## config.mk

```make
export PLATFORM = asap7
export DESIGN_NAME = intr_ctrl
export DESIGN_NICKNAME = d
export VERILOG_FILES = /design/src/rtl/intr_pkg.sv /design/src/rtl/irq_sync.sv /design/src/rtl/intr_ctrl.sv
export SDC_FILE = /design/constraint.sdc
export NUM_CORES = 1
export LEC_CHECK = 0
export ABC_AREA = 1
export BUFFER_PORTS_ARGS = -buffer_cell BUFx2_ASAP7_75t_R
export CORE_MARGIN = 1
export CORE_UTILIZATION = 50
export CORNER = TC
export DETAILED_ROUTE_END_ITERATION = 12
export PLACE_DENSITY = 0.85
export SLEW_MARGIN = 10
export SYNTH_ARGS = -nofsm -noshare
export SYNTH_HDL_FRONTEND = slang
export SYNTH_SLANG_ARGS = --single-unit
```

## constraint.sdc

```tcl
# times in ps, capacitances in fF
create_clock -name clk -period 270 [get_ports clk]
set_input_delay 13.5 -clock clk [delete_from_list [all_inputs] [get_ports clk]]
set_output_delay 13.5 -clock clk [all_outputs]
set_load 1 [all_outputs]
```

## src/rtl/intr_pkg.sv

```systemverilog
// Shared definitions for the interrupt controller: FSM state encoding and
// default sizing of the request lines, PC width and vector base.
package intr_pkg;

    typedef enum logic [1:0] {
        ST_IDLE    = 2'd0,
        ST_ENTER   = 2'd1,
        ST_SERVICE = 2'd2,
        ST_EXIT    = 2'd3
    } intr_state_t;

    localparam int                N_IRQ_DEF    = 4;
    localparam int                AW_DEF       = 10;
    localparam logic [AW_DEF-1:0] VEC_BASE_DEF = 10'd1008;

endpackage

```

## src/rtl/irq_sync.sv

```systemverilog
// Per-line two-flop synchroniser followed by a rising-edge detector.
// o_rise is high for one cycle per synchronised low-to-high transition.
module irq_sync #(
    parameter int W = 4
) (
    input  logic         i_clk,
    input  logic         i_reset,
    input  logic [W-1:0] i_irq,
    output logic [W-1:0] o_rise
);

    logic [W-1:0] r_meta;
    logic [W-1:0] r_sync;
    logic [W-1:0] r_prev;

    always_ff @(posedge i_clk or negedge i_reset) begin
        if (!i_reset) begin
            r_meta <= '0;
            r_sync <= '0;
            r_prev <= '0;
        end else begin
            r_meta <= i_irq;
            r_sync <= r_meta;
            r_prev <= r_sync;
        end
    end

    assign o_rise = r_sync & ~r_prev;

endmodule

```

## src/rtl/intr_ctrl.sv

```systemverilog
// Interrupt controller driving the interrupt side of the return-address stack:
// latches requests, selects a winner at an instruction boundary, sequences entry/exit.
//
//   state   | meaning
//   --------+----------------------------------------------------------
//   IDLE    | no ISR active; entry taken on boundary with an eligible req
//   ENTER   | one cycle: push current PC, load vector, stall the CPU
//   SERVICE | ISR running; waits for reti
//   EXIT    | one cycle: pop with return correction, reload PC, restore ie
module intr_ctrl
    import intr_pkg::*;
#(
    parameter int          N_IRQ    = N_IRQ_DEF,
    parameter int          AW       = AW_DEF,
    parameter logic [AW-1:0] VEC_BASE = AW'(VEC_BASE_DEF),
    localparam int         IW       = (N_IRQ > 1) ? $clog2(N_IRQ) : 1
) (
    input  logic             clk,
    input  logic             reset,
    input  logic [N_IRQ-1:0] irq,
    input  logic             mask_we,
    input  logic [N_IRQ-1:0] mask_din,
    input  logic             ei,
    input  logic             di,
    input  logic             boundary,
    input  logic             reti,
    output logic             int_push,
    output logic             int_pop,
    output logic             s_intr,
    output logic             vec_load,
    output logic             ret_load,
    output logic [AW-1:0]    vector,
    output logic             stall,
    output logic [N_IRQ-1:0] pending,
    output logic             ie,
    output logic             in_service,
    output logic [IW-1:0]    isr_id
);

    // Lowest set index wins; index 0 is the highest priority.
    function automatic logic [IW-1:0] prio_enc(input logic [N_IRQ-1:0] req);
        logic [IW-1:0] id;
        id = '0;
        for (int i = N_IRQ - 1; i >= 0; i--) begin
            if (req[i]) begin
                id = IW'(i);
            end
        end
        return id;
    endfunction

    intr_state_t      r_state;
    intr_state_t      w_state_nxt;
    logic [N_IRQ-1:0] r_pending;
    logic [N_IRQ-1:0] r_mask;
    logic             r_ie;
    logic [IW-1:0]    r_isr_id;
    logic             r_enter;
    logic             r_exit;
    logic             r_stall;
    logic             r_svc;
    logic [AW-1:0]    r_vector;

    logic [N_IRQ-1:0] w_rise;
    logic [N_IRQ-1:0] w_elig;
    logic [IW-1:0]    w_winner;
    logic             w_take;
    logic [N_IRQ-1:0] w_clr;

    irq_sync #(
        .W (N_IRQ)
    ) u_irq_sync (
        .i_clk   (clk),
        .i_reset (reset),
        .i_irq   (irq),
        .o_rise  (w_rise)
    );

    assign w_elig   = r_pending & r_mask & {N_IRQ{r_ie}};
    assign w_winner = prio_enc(w_elig);
    assign w_take   = (r_state == ST_IDLE) && boundary && (|w_elig);
    assign w_clr    = w_take ? (N_IRQ'(1) << w_winner) : '0;

    always_comb begin
        w_state_nxt = r_state;
        case (r_state)
            ST_IDLE:    if (w_take) w_state_nxt = ST_ENTER;
            ST_ENTER:   w_state_nxt = ST_SERVICE;
            ST_SERVICE: if (reti) w_state_nxt = ST_EXIT;
            ST_EXIT:    w_state_nxt = ST_IDLE;
            default:    w_state_nxt = ST_IDLE;
        endcase
    end

    // Pulse outputs come straight from flops loaded with the next-state decode,
    // so they line up with the state register and cannot glitch.
    always_ff @(posedge clk or negedge reset) begin
        if (!reset) begin
            r_state  <= ST_IDLE;
            r_enter  <= 1'b0;
            r_exit   <= 1'b0;
            r_stall  <= 1'b0;
            r_svc    <= 1'b0;
            r_vector <= '0;
        end else begin
            r_state  <= w_state_nxt;
            r_enter  <= (w_state_nxt == ST_ENTER);
            r_exit   <= (w_state_nxt == ST_EXIT);
            r_stall  <= (w_state_nxt == ST_ENTER) || (w_state_nxt == ST_EXIT);
            r_svc    <= (w_state_nxt == ST_SERVICE);
            r_vector <= (w_state_nxt == ST_ENTER) ? (VEC_BASE + AW'(w_winner)) : '0;
        end
    end

    // A new edge on the bit being cleared re-latches it.
    always_ff @(posedge clk or negedge reset) begin
        if (!reset) begin
            r_pending <= '0;
            r_mask    <= '1;
            r_isr_id  <= '0;
        end else begin
            r_pending <= (r_pending & ~w_clr) | w_rise;
            if (mask_we) begin
                r_mask <= mask_din;
            end
            if (w_take) begin
                r_isr_id <= w_winner;
            end
        end
    end

    always_ff @(posedge clk or negedge reset) begin
        if (!reset) begin
            r_ie <= 1'b0;
        end else if (r_state == ST_EXIT) begin
            r_ie <= 1'b1;
        end else if (w_take || di) begin
            r_ie <= 1'b0;
        end else if (ei) begin
            r_ie <= 1'b1;
        end
    end

    assign int_push   = r_enter;
    assign vec_load   = r_enter;
    assign int_pop    = r_exit;
    assign s_intr     = r_exit;
    assign ret_load   = r_exit;
    assign stall      = r_stall;
    assign in_service = r_svc;
    assign vector     = r_vector;
    assign pending    = r_pending;
    assign ie         = r_ie;
    assign isr_id     = r_isr_id;

endmodule

```

Yosys cells after proc, flatten, opt, wreduce, memory -nomap -nowiden
Cells that the tools add are included.

Mux-type cells: 12. Add/subtract/negate cells: 1. Reduce and logical (&&, ||, !) cells: 7. Shifts and indexed selects: 1. Equality and inequality tests: 6. Bitwise operators: 7.

Operators by type and width (number): bitwise AND 4 bit (4); two-way mux 2 bit (6); two-way mux 10 bit (1); equality test 2 bit (second input constant) (4); inverter 4 bit (2); case mux 2 bit (4 select lines) (1); adder 5 x 3 -> 6 bit (first input constant) (1); equality test 2 x 1 -> 1 bit (second input constant) (2); two-way mux 4 bit (1); OR 4 bit (1); OR reduction 4 bit (1); << shifter 1 x 2 -> 4 bit (first input constant) (1); two-way mux 1 bit (3); nonzero test 3 bit (1); logical AND 1 bit (2); zero test 2 bit (1); logical OR 1 bit (2).

Output and inout port bits: 24. Input bits: 15. Logic and storage cells: 47. Register bits: 39.

Longest topological paths before layout
Gate-level depths: netlist (run 1).

Word-level depth: 11. Depth in mapped cells: 6.

Hierarchy
From an unflattened synthesis (run 1), not the netlist that was laid out.

Cells, all modules: 133. Area, all modules: 20.383 um^2.

Modules (own cells, without submodules): intr_ctrl (cells an instance 104, times used 1, area each 14.507 um^2); irq_sync (cells an instance 29, times used 1, area each 5.876 um^2).

Worst setup path before layout (run 1)
No wires, ideal clock.

Path type: register -> register. From: reg r_mask[1]. To: reg r_svc, in the netlist in_service. Library setup time: 18.8 ps. Arrival time: 196.3 ps. Required time: 251.2 ps. Cell stages (with the launch flop): 7. Setup slack: 54.9 ps. Path through: DFFASRHQNx1 > NOR2x1 > OAI21x1 > AOI21x1 > OR2x2 > BUFx6f > NOR2x2.

Longest elaborated chain between the ends: 7.

Ends and longest elaborated chain: start: declaration (RTL line intr_ctrl.sv:55) `logic [N_IRQ-1:0] r_mask;`; start signal: assignment (RTL line intr_ctrl.sv:124) `r_mask <= mask_din;`; bitwise AND 4 bit (2 in a row) (RTL line intr_ctrl.sv:79) `assign w_elig = r_pending & r_mask & {N_IRQ{r_ie}};`; OR reduction 4 bit (RTL line intr_ctrl.sv:81) `assign w_take = (r_state == ST_IDLE) && boundary && (|w_elig);`; logical AND 1 bit (RTL line intr_ctrl.sv:81); named net w_take (RTL line intr_ctrl.sv:67) `logic w_take;`; two-way mux 2 bit (RTL line intr_ctrl.sv:87) `ST_IDLE: if (w_take) w_state_nxt = ST_ENTER;`; case mux 2 bit (4 select lines) (RTL line intr_ctrl.sv:86) `case (r_state)`; named net w_state_nxt[0] (RTL line intr_ctrl.sv:53) `intr_state_t w_state_nxt;`; equality test 2 bit (RTL line intr_ctrl.sv:110) `r_svc <= (w_state_nxt == ST_SERVICE);`; end signal: assignment (RTL line intr_ctrl.sv:110); end: declaration (RTL line intr_ctrl.sv:61) `logic r_svc;`.

The timed path passes the listed nets, and every way through them passes these cells. A chain may end at the register's enable or synchronous reset.

Worst setup path after layout (run 1)
From: reg r_mask[1]. To: reg r_svc, in the netlist in_service.

Longest elaborated chain between the ends: 7.

Ends and longest elaborated chain (RTL line): bitwise AND 4 bit (2 in a row) (intr_ctrl.sv:79); OR reduction 4 bit (intr_ctrl.sv:81); logical AND 1 bit (intr_ctrl.sv:81); named net w_take (intr_ctrl.sv:67); two-way mux 2 bit (intr_ctrl.sv:87); case mux 2 bit (4 select lines) (intr_ctrl.sv:86); equality test 2 bit (intr_ctrl.sv:110).

The timed path passes the listed nets, and every way through them passes these cells.

==> results of run 1 <==
==> logic make-up (layout without fill, tap and decap cells) <==
group,after synthesis,in the layout,synth area share
AO/OA/AOI/OAI,17,17,0.0995
XOR/XNOR,1,1,0.00876
buffers and inverters,43,107,0.132
flip-flops,30,30,0.621
other,2,32,0.00478
AND/OR/NAND/NOR,25,25,0.134
==> registers in the layout (all words and copies together) (netlist names) <==
| signal | cells |
|---|---|
| ie | 1 |
| in_service | 1 |
| int_pop | 1 |
| isr_id | 2 |
| pending | 4 |
| r_mask | 4 |
| r_state | 1 |
| stall | 1 |
| u_irq_sync.r_meta | 4 |
| u_irq_sync.r_prev | 4 |
| u_irq_sync.r_sync | 4 |
| vector | 3 |
==> worst max-delay path by stage <==
| stage | start | endpoint | slack [ps] | depth (start not counted) |
|---|---|---|---|---|
| after global placement | ie$_DFFE_PN0P_ | stall$_DFF_PN0_ | 59 | 4 |
| after detailed placement | ie$_DFFE_PN0P_ | stall$_DFF_PN0_ | 53 | 4 |
| after CTS | r_mask[1]$_DFFE_PN1P_ | in_service$_DFF_PN0_ | 50 | 5 |
| final | r_mask[1]$_DFFE_PN1P_ | in_service$_DFF_PN0_ | 49 | 5 |
| after global routing | r_mask[1]$_DFFE_PN1P_ | in_service$_DFF_PN0_ | 41 | 5 |
| after floorplan | r_mask[1]$_DFFE_PN1P_ | in_service$_DFF_PN0_ | 55 | 6 |
==> per-stage QoR <==
stage | instance area, µm² | total power [mW]
final | 25.7 | 0.400
after global routing | 25.7 | 0.416
after CTS | 25.7 | 0.402
after detailed placement | 22.5 | 0.303
after global placement | 22.5 | 0.299
after floorplan | 19.6 | 0.273
==> final cells by class <==
class / instances / area share
tie: 32 / 0.0544
inverter: 30 / 0.0544
timing repair buffer: 69 / 0.195
tap: 44 / 0.0499
clock buffer: 8 / 0.0317
sequential: 30 / 0.442
multi-input combinational: 43 / 0.172
==> critical path, delay by kind of cell (launching register included) <==
family / cells / cell delay (ps)
AND/OR/NAND/NOR: 3 / 72
AO/OA/AOI/OAI: 2 / 59
flip-flops: 1 / 71
==> per-layer routing <==
layer | global-route usage | share of wire
M4 | 0.0352 | 0.097
M2 | 0.122 | 0.34
M3 | 0.138 | 0.53
M5 | 0.0271 | 0.032
M6 | 0 | 0
M7 | 0 | 0
==> power breakdown <==
part	switching (mW)	internal, mW
sequential	0.0230	0.143
combinational	0.0735	0.0681
clock	0.0422	0.0501
==> cells in the mapped netlist, types with 2 or more instances <==
master                    n  area, µm²
DFFASRHQNx1_ASAP7_75t_R  30       11.4
NOR2x1_ASAP7_75t_R       10      0.875
AND4x2_ASAP7_75t_R        3      0.350
BUFx2_ASAP7_75t_R        12      0.875
AOI21x1_ASAP7_75t_R       2      0.233
NAND2x1_ASAP7_75t_R       8      0.700
AO21x1_ASAP7_75t_R        6      0.525
INVx1_ASAP7_75t_R        28       1.22
OAI21x1_ASAP7_75t_R       7      0.816
==> results by stage, run 1 <==
Flow run:
- Across the run, the number of max-cap violations was 0.

STA:
- The final total negative setup slack is 0 ps.
- In the finished design, the share of the clock period the worst path needs comes to 0.818.
- The number of slew-limit violations in the final report came to 0.
- In this run the tightest slew margin relative to its limit is 0.650.
- The number of hold violations in the final report is 0.
- The minimum setup slack in the final design is 49.3 ps.
- For the pin with the worst max-slew slack, the measured transition is 112 ps.
- The worst-case clock skew is 4.10 ps.
- Setup repair after global routing left no endpoint under its margin.
- Timing would allow up to 4.53 GHz.
- The clock period could shrink to 221 ps.
- The number of endpoints failing setup at the final stage is 0.
- The tightest hold path in the finished design has a slack of 3.16 ps.

Place:
- The congestion estimate from routability-driven global placement came to 0.483.
- The half-perimeter wire length after detailed placement is 226 µm.
- The count of port buffers added during placement is 36.
- Counting tap cells, the placed design contains a total of 215 instances.
- Timing analysis after detailed placement gives a worst setup slack of 52.8 ps.

Synthesis:
- The async set-or-reset flop fraction in the synthesized netlist is 1.00.
- The total number of yosys warnings is 1.
- In this run, distinct cell masters in the synthesized netlist total 21.
- Synthesis produced 118 cells.
- The post-synthesis average cell area is 0.155 µm².
- The flip-flop and latch count after synthesis is 30.
- The sequential cell area fraction in the yosys report is 0.621.
- The area of the mapped netlist is 18.3 µm².
- The flip-flop cell with the highest count after synthesis is DFFASRHQNx1_ASAP7_75t_R.

Routing:
- The total wirelength of the detailed-routed design is 308 µm.
- Dividing the detail-routed wire length by the instance count gives 1.20 µm.
- In the routed design, unresolved DRC markers number 0.
- The number of iterations in the first detailed-routing pass is 2.
- The detailed router put a total of 104 µm of wire on M2.
- The number of routed nets with antenna violations is 0.
- For this block, the via count after detailed routing is 1192.
- The routed via count divided by cell count is 4.66.
- The M4 routed wirelength is 30 µm.
- Wire segments on M3 add up to 162 µm in the final route.
- The first-iteration detailed-routing DRC count is 20.

Clock network:
- The TritonCTS buffer count is 5.
- The number of hold buffers added after CTS is 33.
- Post-CTS timing repair inserted 0 buffers for setup.
- The later-pin clock latency in the skew report is 49 ps.
- No sink is reached through more buffers than the 2 on the longest clock path.
- In this run the number of H-tree levels came out at 2.
- The master cell of the clock root buffer is BUFx2_ASAP7_75t_R.
- TritonCTS built the clock tree.
- The number of gates given a new drive strength after cts is 0.
- The number of clock sinks is 30.
- After clock tree synthesis, the clock-pin slew on the worst setup and hold paths is 28 ps.

Die:
- The core region is 35.6 µm².
- The top-level port count is 39.
- The floorplan row count is 22.
- The width of the die is 8.05 µm.
- The die covers 64.8 µm².
- The effective utilization at floorplan is 0.514.
- The die outline height is 8.05 µm.

Power and ir drop:
- In this run the static leakage power is 16.6 nW.
- The maximum vdd drop is 0.00551 V.
- The power per standard cell area is 15500 mW/mm².

Worst setup path:
- The slowest cell on the critical path is DFFASRHQNx1_ASAP7_75t_R.
- The kind of launch point of the worst setup path is a flip-flop.
- In this run the critical register-to-register path is captured at in_service$_DFF_PN0_.
- The startpoint of the most critical register-to-register path is r_mask[1]$_DFFE_PN1P_.
- The setup check on the worst reg-to-reg path leaves a slack of 49 ps.
- The setup path with the least slack is of type reg2reg.
- STA puts the critical path data required time at 302 ps.
- The signal on the critical path passes through NOR2x1, OAI21x1, AOI21x1, OR2x2, NOR2x2.
- Data on the critical path arrives at its endpoint at 253 ps.
- The cell depth of the worst flop-to-flop path is 5.
- In this design, the stage delay of the slowest critical-path cell is 71 ps.
- The kind of end point of the critical path is a flip-flop.
- The top fanout value on the critical path is 6.

Global routing:
- The number of global-route vias before repair is 1219.
- Across every metal layer, demand over resource in global routing totals 0.0657.
- The first global-routing pass estimated 532 µm of wire.
- The total overflow left after global routing is 0.
- The pin count of the biggest net entering global routing is 27.

Finish:
- Counting the fill cells in the layout gives 165.
- At the end of the flow, the number of nets in the layout was 226.
- The layout overhead on the synthesized area is 40.5%.
- In the layout the commonest cells are 75 x BUFx2_ASAP7_75t_R, 30 x DFFASRHQNx1_ASAP7_75t_R, 30 x TIEHIx1_ASAP7_75t_R.
- Leaving out fill and tap cells, the most frequent cell in the layout is BUFx2_ASAP7_75t_R.
- The storage element area is 11.4 µm².
- The multi-input combinational cells in the finished layout cover a total of 4.43 µm².
- The fraction of final layout cells sized beyond drive strength 1 is 0.410.
- For this run, the share of the core covered by cells in the final layout is 0.723.
- The final cell count without fillers is 256.
- 0 antenna diodes ended up in the layout.

Worst hold path:
- The path type of the worst min-delay path is in2async.

Run status:
- The run finished with clean final reports.
Note: power is estimated with default switching activity, not from simulation.
==> inputs of run 2 (changes only) <==
- CORE_UTILIZATION: 50 -> 47
- PLACE_DENSITY: 0.85 -> 0.84
- clock period: 270 -> 200 ps (I/O delays scaled with it)
==> results by stage, run 2 (synthesized netlist as in run 1, its figures left out) <==
Global routing:
- The total grt overflow is 0.
- Across every metal layer, demand over resource in global routing totals 0.0692.
- The pin count of the biggest net entering global routing is 27.
- The number of global-route vias before repair is 1312.
- The global-route wire length before repair is 579 µm.

Finish:
- The final cell count without fillers is 271.
- The area growth from synthesis to layout is 47.6%.
- Leaving out fill and tap cells, the most frequent cell in the layout is BUFx2_ASAP7_75t_R.
- The library cells used most frequently in the layout, excluding fill and tap cells, are 76 x BUFx2_ASAP7_75t_R, 30 x DFFASRHQNx1_ASAP7_75t_R, 30 x TIEHIx1_ASAP7_75t_R.
- 0 antenna diodes ended up in the layout.
- The final core utilization is 0.733.
- The net count of the finished layout is 241.
- The fraction of final layout cells sized beyond drive strength 1 is 0.449.
- Fill cells in the final layout number 177.

Routing:
- Summed over all nets, wire length on M4 after detailed routing comes to 39 µm.
- The detailed router put a total of 111 µm of wire on M2.
- The length of routed M3 wiring is 184 µm.
- After detailed routing, the number of vias per cell comes to 4.70.
- After the first detailed-routing iteration, the DRC count stood at 37.
- For this block, the via count after detailed routing is 1274.
- For this run, design rule violations remaining after detail routing come to 0.
- Dividing the detail-routed wire length by the instance count gives 1.27 µm.
- The routed design has 344 µm of wire.
- In this run the top signal layer used is M5.
- The count of nets left with antenna violations once routing finished came out at 0.
- The pre-antenna-repair detailed-routing pass consisted of 3 iterations.

Worst setup path:
- Of all nets on the critical path, the largest fanout is 4.
- At the worst endpoint, the arrival time is 228 ps.
- The worst setup path is of the reg2reg kind.
- The worst setup path is launched from a flip-flop.
- The largest stage delay on the critical path is 67 ps.
- The kind of end point of the critical path is a flip-flop.
- At the worst endpoint, the required time is 232 ps.
- On the critical path, the stage with the largest delay is an instance of DFFASRHQNx1_ASAP7_75t_R.
- Walking the worst path, the cells encountered are NOR2x1, OAI21x1, AOI21x1, OR2x2, NOR2x2.

STA:
- For the pin with the worst max-slew slack, the measured transition is 111 ps.
- The relative max-transition margin is 0.652.
- In the finished design, the share of the clock period the worst path needs comes to 0.979.
- The time the final worst path needs with I/O delays and setup is 196 ps.
- Between clock sinks in the finished design, the worst skew comes to 3.92 ps.
- Setup repair after global routing could not meet its margin everywhere.
- The number of slew-limit violations in the final report was 0.
- Timing would allow up to 5.11 GHz.
- The number of endpoints failing setup at the final stage is 0.
- The number of hold violations in the final report is 0.

Flow run:
- The number of max-capacitance violations reported is 0.

Clock network:
- The clock net in this run drives a total of 30 sinks.
- Clock tree synthesis selected as its root buffer the cell BUFx2_ASAP7_75t_R.
- CTS built an H-tree with a depth of 2.
- The TritonCTS clock tree is built.
- Clock-pin slew was measured on the worst setup and hold paths at 28 ps.
- The TritonCTS buffer count is 5.
- The number of buffers on the longest clock path is 2.
- The later-pin clock latency in the skew report is 49 ps.

Die:
- The total area inside the core boundary comes to 36.9 µm².
- The full die area is 67.9 µm².
- The initialized floorplan defines 22 standard-cell rows.
- The floorplan step set the die width to 8.24 µm.
- The initial utilization of the core area, before any placement, comes to 0.496.
- The die is 8.24 µm tall.
- The top-level port count is 39.

Power and ir drop:
- In this run the static leakage power is 18.6 nW.
- Overall power consumption after layout is estimated at 0.573 mW.
- The maximum vdd drop is 0.00673 V.
- The power per standard cell area is 21200 mW/mm².

Place:
- Counting tap cells, the placed design contains a total of 227 instances.
- The count of port buffers added during placement is 36.
- The congestion estimate from routability-driven global placement came to 0.494.
- The half-perimeter wire length after detailed placement is 229 µm.

Run status:
- The run finished with clean final reports.

Worst hold path:
- The path type of the worst min-delay path is in2reg.
==> run 2: cell types whose count changed in the layout (fill, tap and decap cells not counted) <==
cell,before,now
BUFx2_ASAP7_75t_R,75,76
BUFx3_ASAP7_75t_R,0,14
==> run 2: metal layers <==
layer  global-route usage  up-vias
M1                      -      518
M2                  0.121      670
M3                  0.157       73
M4                 0.0399       13
M5                 0.0193        0
M6                      0        0
M7                      0        -
==> run 2: power breakdown <==
group | switching, mW | internal (mW) | leakage (nW)
logic | 0.116 | 0.117 | 12.3
registers | 0.0219 | 0.193 | 5.28
clock network | 0.0577 | 0.0676 | 0.955
total | 0.195 | 0.378 | 18.6
==> run 2: cell type report <==
class | count | area, µm² | area share
inverters | 30 | 1.40 | 0.0518
multi-input cells | 43 | 4.43 | 0.164
flip-flops and latches | 30 | 11.4 | 0.421
clock buffers | 8 | 0.816 | 0.0302
well taps | 44 | 1.28 | 0.0475
repair buffers | 84 | 6.33 | 0.234
tie cells | 32 | 1.40 | 0.0518
==> run 2: timing repair <==
action                                 in CTS  in global routing
hold buffers                               34                  0
setup endpoints to repair                   0                  5
endpoints found under the hold margin      40                  0
gates resized for setup                     0                  0
setup buffers                               0                  2
==> run 2: worst max-delay path, delay by kind of cell (launching register included) <==
family,cells,cell delay [ps]
flip-flops,1,67
AND/OR/NAND/NOR,3,66
AO/OA/AOI/OAI,2,45
==> run 2: through the flow <==
| step | worst slack [ps] | area (µm²) | TNS, ps | hold WS (ps) |
|---|---|---|---|---|
| 2_1_floorplan | -14.4 | 19.6 | -28.2 | -16.7 |
| 3_3_place_gp | 8.59 | 23.6 | 0 | 15.4 |
| 3_5_place_dp | 4.06 | 23.6 | 0 | 15.5 |
| 4_1_cts | 2.92 | 26.9 | 0 | 3.99 |
| 5_1_grt | -4.55 | 27.0 | -10.2 | 3.50 |
| 6_report | 4.18 | 27.0 | 0 | 5.38 |
==> run 2: path summary, 6_finish.rpt <==
path | startpoint | endpoint | slack, ps | cells after the start
hold / removal | mask_we | r_mask[3]$_DFFE_PN1P_ | 5 | 3
setup / recovery | r_mask[0]$_DFFE_PN1P_ | in_service$_DFF_PN0_ | 4 | 5
setup reg to reg | r_mask[0]$_DFFE_PN1P_ | in_service$_DFF_PN0_ | 4 | 5
max in group asynchronous | reset | isr_id[0]$_DFFE_PN0P_ | 128 | 5
hold reg to reg | u_irq_sync.r_meta[1]$_DFF_PN0_ | u_irq_sync.r_sync[1]$_DFF_PN0_ | 45 | 1
min in group asynchronous | reset | r_mask[2]$_DFFE_PN1P_ | 20 | 5
==> inputs of run 3 (changes only) <==
- GPL_TIMING_DRIVEN: default -> 0
==> results by stage, run 3 (synthesized netlist as in run 1, its figures left out) <==
Global routing:
- The number of global-route vias before repair is 1338.
- The global routing usage summed across all routing layers is 0.0669.
- Entering global routing, the biggest net connects 27 pins.
- The total overflow left after global routing is 0.
- The first global-routing pass estimated 570 µm of wire.

Clock network:
- The CTS H-tree depth is 2.
- Clock-pin slew was measured on the worst setup and hold paths at 27 ps.
- The number of clock sinks is 30.
- For the worst-skew pair, the clock arrives at the later sink with an insertion delay of 49 ps.
- The longest clock path from root to sink contains 2 buffers.
- The TritonCTS buffer count is 5.
- The TritonCTS clock tree is built.
- In this run the clock root is driven by a BUFx2_ASAP7_75t_R.

Finish:
- Of the cells placed in the final design, the portion with a size suffix greater than 1 is 0.508.
- The final core utilization is 0.768.
- At the end of the flow, the number of nets in the layout was 257.
- From synthesis to final layout, the design area changed by 54.6%.
- The commonest non-fill, non-tap cell in the layout is BUFx2_ASAP7_75t_R.
- The top cell types in the final layout, fill and taps aside, are 87 x BUFx2_ASAP7_75t_R, 30 x DFFASRHQNx1_ASAP7_75t_R, 30 x TIEHIx1_ASAP7_75t_R.
- The number of antenna diodes in the final layout is 0.
- The final-layout fill cell count is 191.

Power and ir drop:
- The leakage power is 20.5 nW.
- The reported net switching power is 0.207 mW.
- The sequential fraction of design power is 0.372.
- The share of total power dissipated in the clock network is 0.156.
- The internal portion of total power is 0.374 mW.
- The share of total power consumed by net switching is 0.356.
- The maximum vdd drop is 0.00706 V.
- The power per standard cell area is 20500 mW/mm².
- The completed layout was analyzed and its total power is 0.581 mW.
- The combinational group share of total power is 0.472.

STA:
- For the final database, setup skew stands at 3.58 ps.
- The highest achievable clock rate is 5.01 GHz.
- Setup repair after global routing could not meet its margin everywhere.
- The number of hold violations in the final report is 0.
- The worst path meets setup with 0.466 ps of slack.
- The fraction of the cycle the final worst path needs is 0.998.
- The number of slew-limit violations in the final report is 0.
- Counting I/O delays and the setup requirement, the final critical path takes 200 ps.
- The transition time at the pin with the least slew margin is 113 ps.
- The relative max-transition margin is 0.646.
- Setup violations remaining at the end of the flow were counted as 0.

Worst setup path:
- For the worst setup path, the data required time is 231 ps.
- The worst endpoint data arrival time is 230 ps.
- In this run the worst path has a maximum fanout of 4.
- The kind of launch point of the worst setup path is a flip-flop.
- The critical path starts at ie$_DFFE_PN0P_.
- The kind of end point of the critical path is a flip-flop.
- The startpoint of the most critical register-to-register path is ie$_DFFE_PN0P_.
- The critical setup path kind is reg2reg.

Routing:
- The final route contains 1347 vias.
- In this run, the number of DRC markers left after iteration 0 of detailed routing was 4.
- Before antenna repair, the detailed router went through 2 iterations.
- The length of routed M3 wiring is 179 µm.
- The routed design has 341 µm of wire.
- In the routed layout, each cell is associated on average with a via count of 4.71.
- The detail-routed net length per standard cell is 1.19 µm.
- The count of nets left with antenna violations once routing finished came out at 0.
- Summed over all nets, wire length on M4 after detailed routing comes to 40 µm.
- After detailed routing, the number of remaining DRC violations is 0.
- The length of routed wiring on M2 is 112 µm.

Die:
- From left edge to right edge, the die measures 8.24 µm.
- The top-level port count is 39.
- The region available for standard cell placement spans 36.9 µm².
- The floorplan step defined a die boundary enclosing 67.9 µm².
- The initial utilization of the core area, before any placement, comes to 0.496.
- The die is 8.24 µm tall.
- The floorplan has 22 rows.

Place:
- At the end of routability-driven placement, the weighted congestion stood at 0.490.
- Before CTS, the worst setup slack after placement is -26.7 ps.
- After legalization and detailed placement, the total HPWL measured 226 µm.
- The count of port buffers added during placement is 35.

Worst hold path:
- The min-delay analysis places its worst path in the category in2reg.
- The worst hold path begins at ei.

Run status:
- The run finished with clean final reports.

Flow run:
- Across the run, the number of max-cap violations was 0.
-- run 3: through the flow --
stage               std cells  TNS [ps]  cell area, µm²  hold WS (ps)
detailed placement        227     -82.4            23.5          15.5
finish                    286         0            28.3          7.11
global placement          227     -69.1            23.5          15.4
global route              286     -17.7            28.3          5.96
floorplan                 148     -28.2            19.6         -16.7
CTS                       285         0            28.1          4.57
-- run 3: layout make-up --
| type | instances | area [µm²] | area share |
|---|---|---|---|
| multi-input combinational | 43 | 4.61 | 0.163 |
| buffer | 12 | 0.875 | 0.0309 |
| tie | 32 | 1.40 | 0.0494 |
| inverter | 30 | 1.44 | 0.0510 |
| timing repair buffer | 88 | 6.82 | 0.241 |
| sequential | 30 | 11.4 | 0.402 |
| clock buffer | 7 | 0.510 | 0.0180 |
| tap | 44 | 1.28 | 0.0453 |
-- run 3: power by group through the flow --
stage | Sequential [mW] | Combinational (mW) | Clock [mW]
final | 0.216 | 0.274 | 0.0907
after CTS | 0.216 | 0.273 | 0.0910
after floorplan | 0.226 | 0.143 | 0
after global placement | 0.229 | 0.199 | 0
after detailed placement | 0.230 | 0.203 | 0
after global routing | 0.218 | 0.289 | 0.0961
-- run 3: path summary, 6_finish.rpt --
path                                                  endpoint  slack (ps)  depth (start not counted)
worst max-delay path                     isr_id[0]$_DFFE_PN0P_         0.5                          6
worst min-delay path                            ie$_DFFE_PN0P_           7                          5
worst max register to register           isr_id[0]$_DFFE_PN0P_         0.5                          6
worst min register to register  u_irq_sync.r_prev[2]$_DFF_PN0_          46                          1
max in group asynchronous                isr_id[1]$_DFFE_PN0P_         130                          5
min in group asynchronous                r_mask[1]$_DFFE_PN1P_          16                          5
-- run 3: timing repair --
action,in CTS,in global routing
gates resized for setup,1,6
pin swaps,5,9
setup buffers,17,2
setup endpoints to repair,4,10
hold buffers,34,0
cloned,0,0
hold endpoints to repair,38,0
-- run 3: layer usage --
| metal | global-route usage | vias to the layer above | part of all wire |
|---|---|---|---|
| M1 | - | 549 | - |
| M2 | 0.119 | 709 | 0.33 |
| M3 | 0.146 | 73 | 0.52 |
| M4 | 0.0393 | 16 | 0.12 |
| M5 | 0.0226 | 0 | 0.026 |
| M6 | 0 | 0 | 0 |
| M7 | 0 | - | 0 |
-- run 3: worst max-delay path: stages (launching register included) --
cell and delay [ps]:
DFFASRHQNx1_ASAP7_75t_R 80, INVx5_ASAP7_75t_R 19, OAI21x1_ASAP7_75t_R 18, AOI21x1_ASAP7_75t_R 21
BUFx6f_ASAP7_75t_R 24, NAND2x2_ASAP7_75t_R 10, OAI21x1_ASAP7_75t_R 8
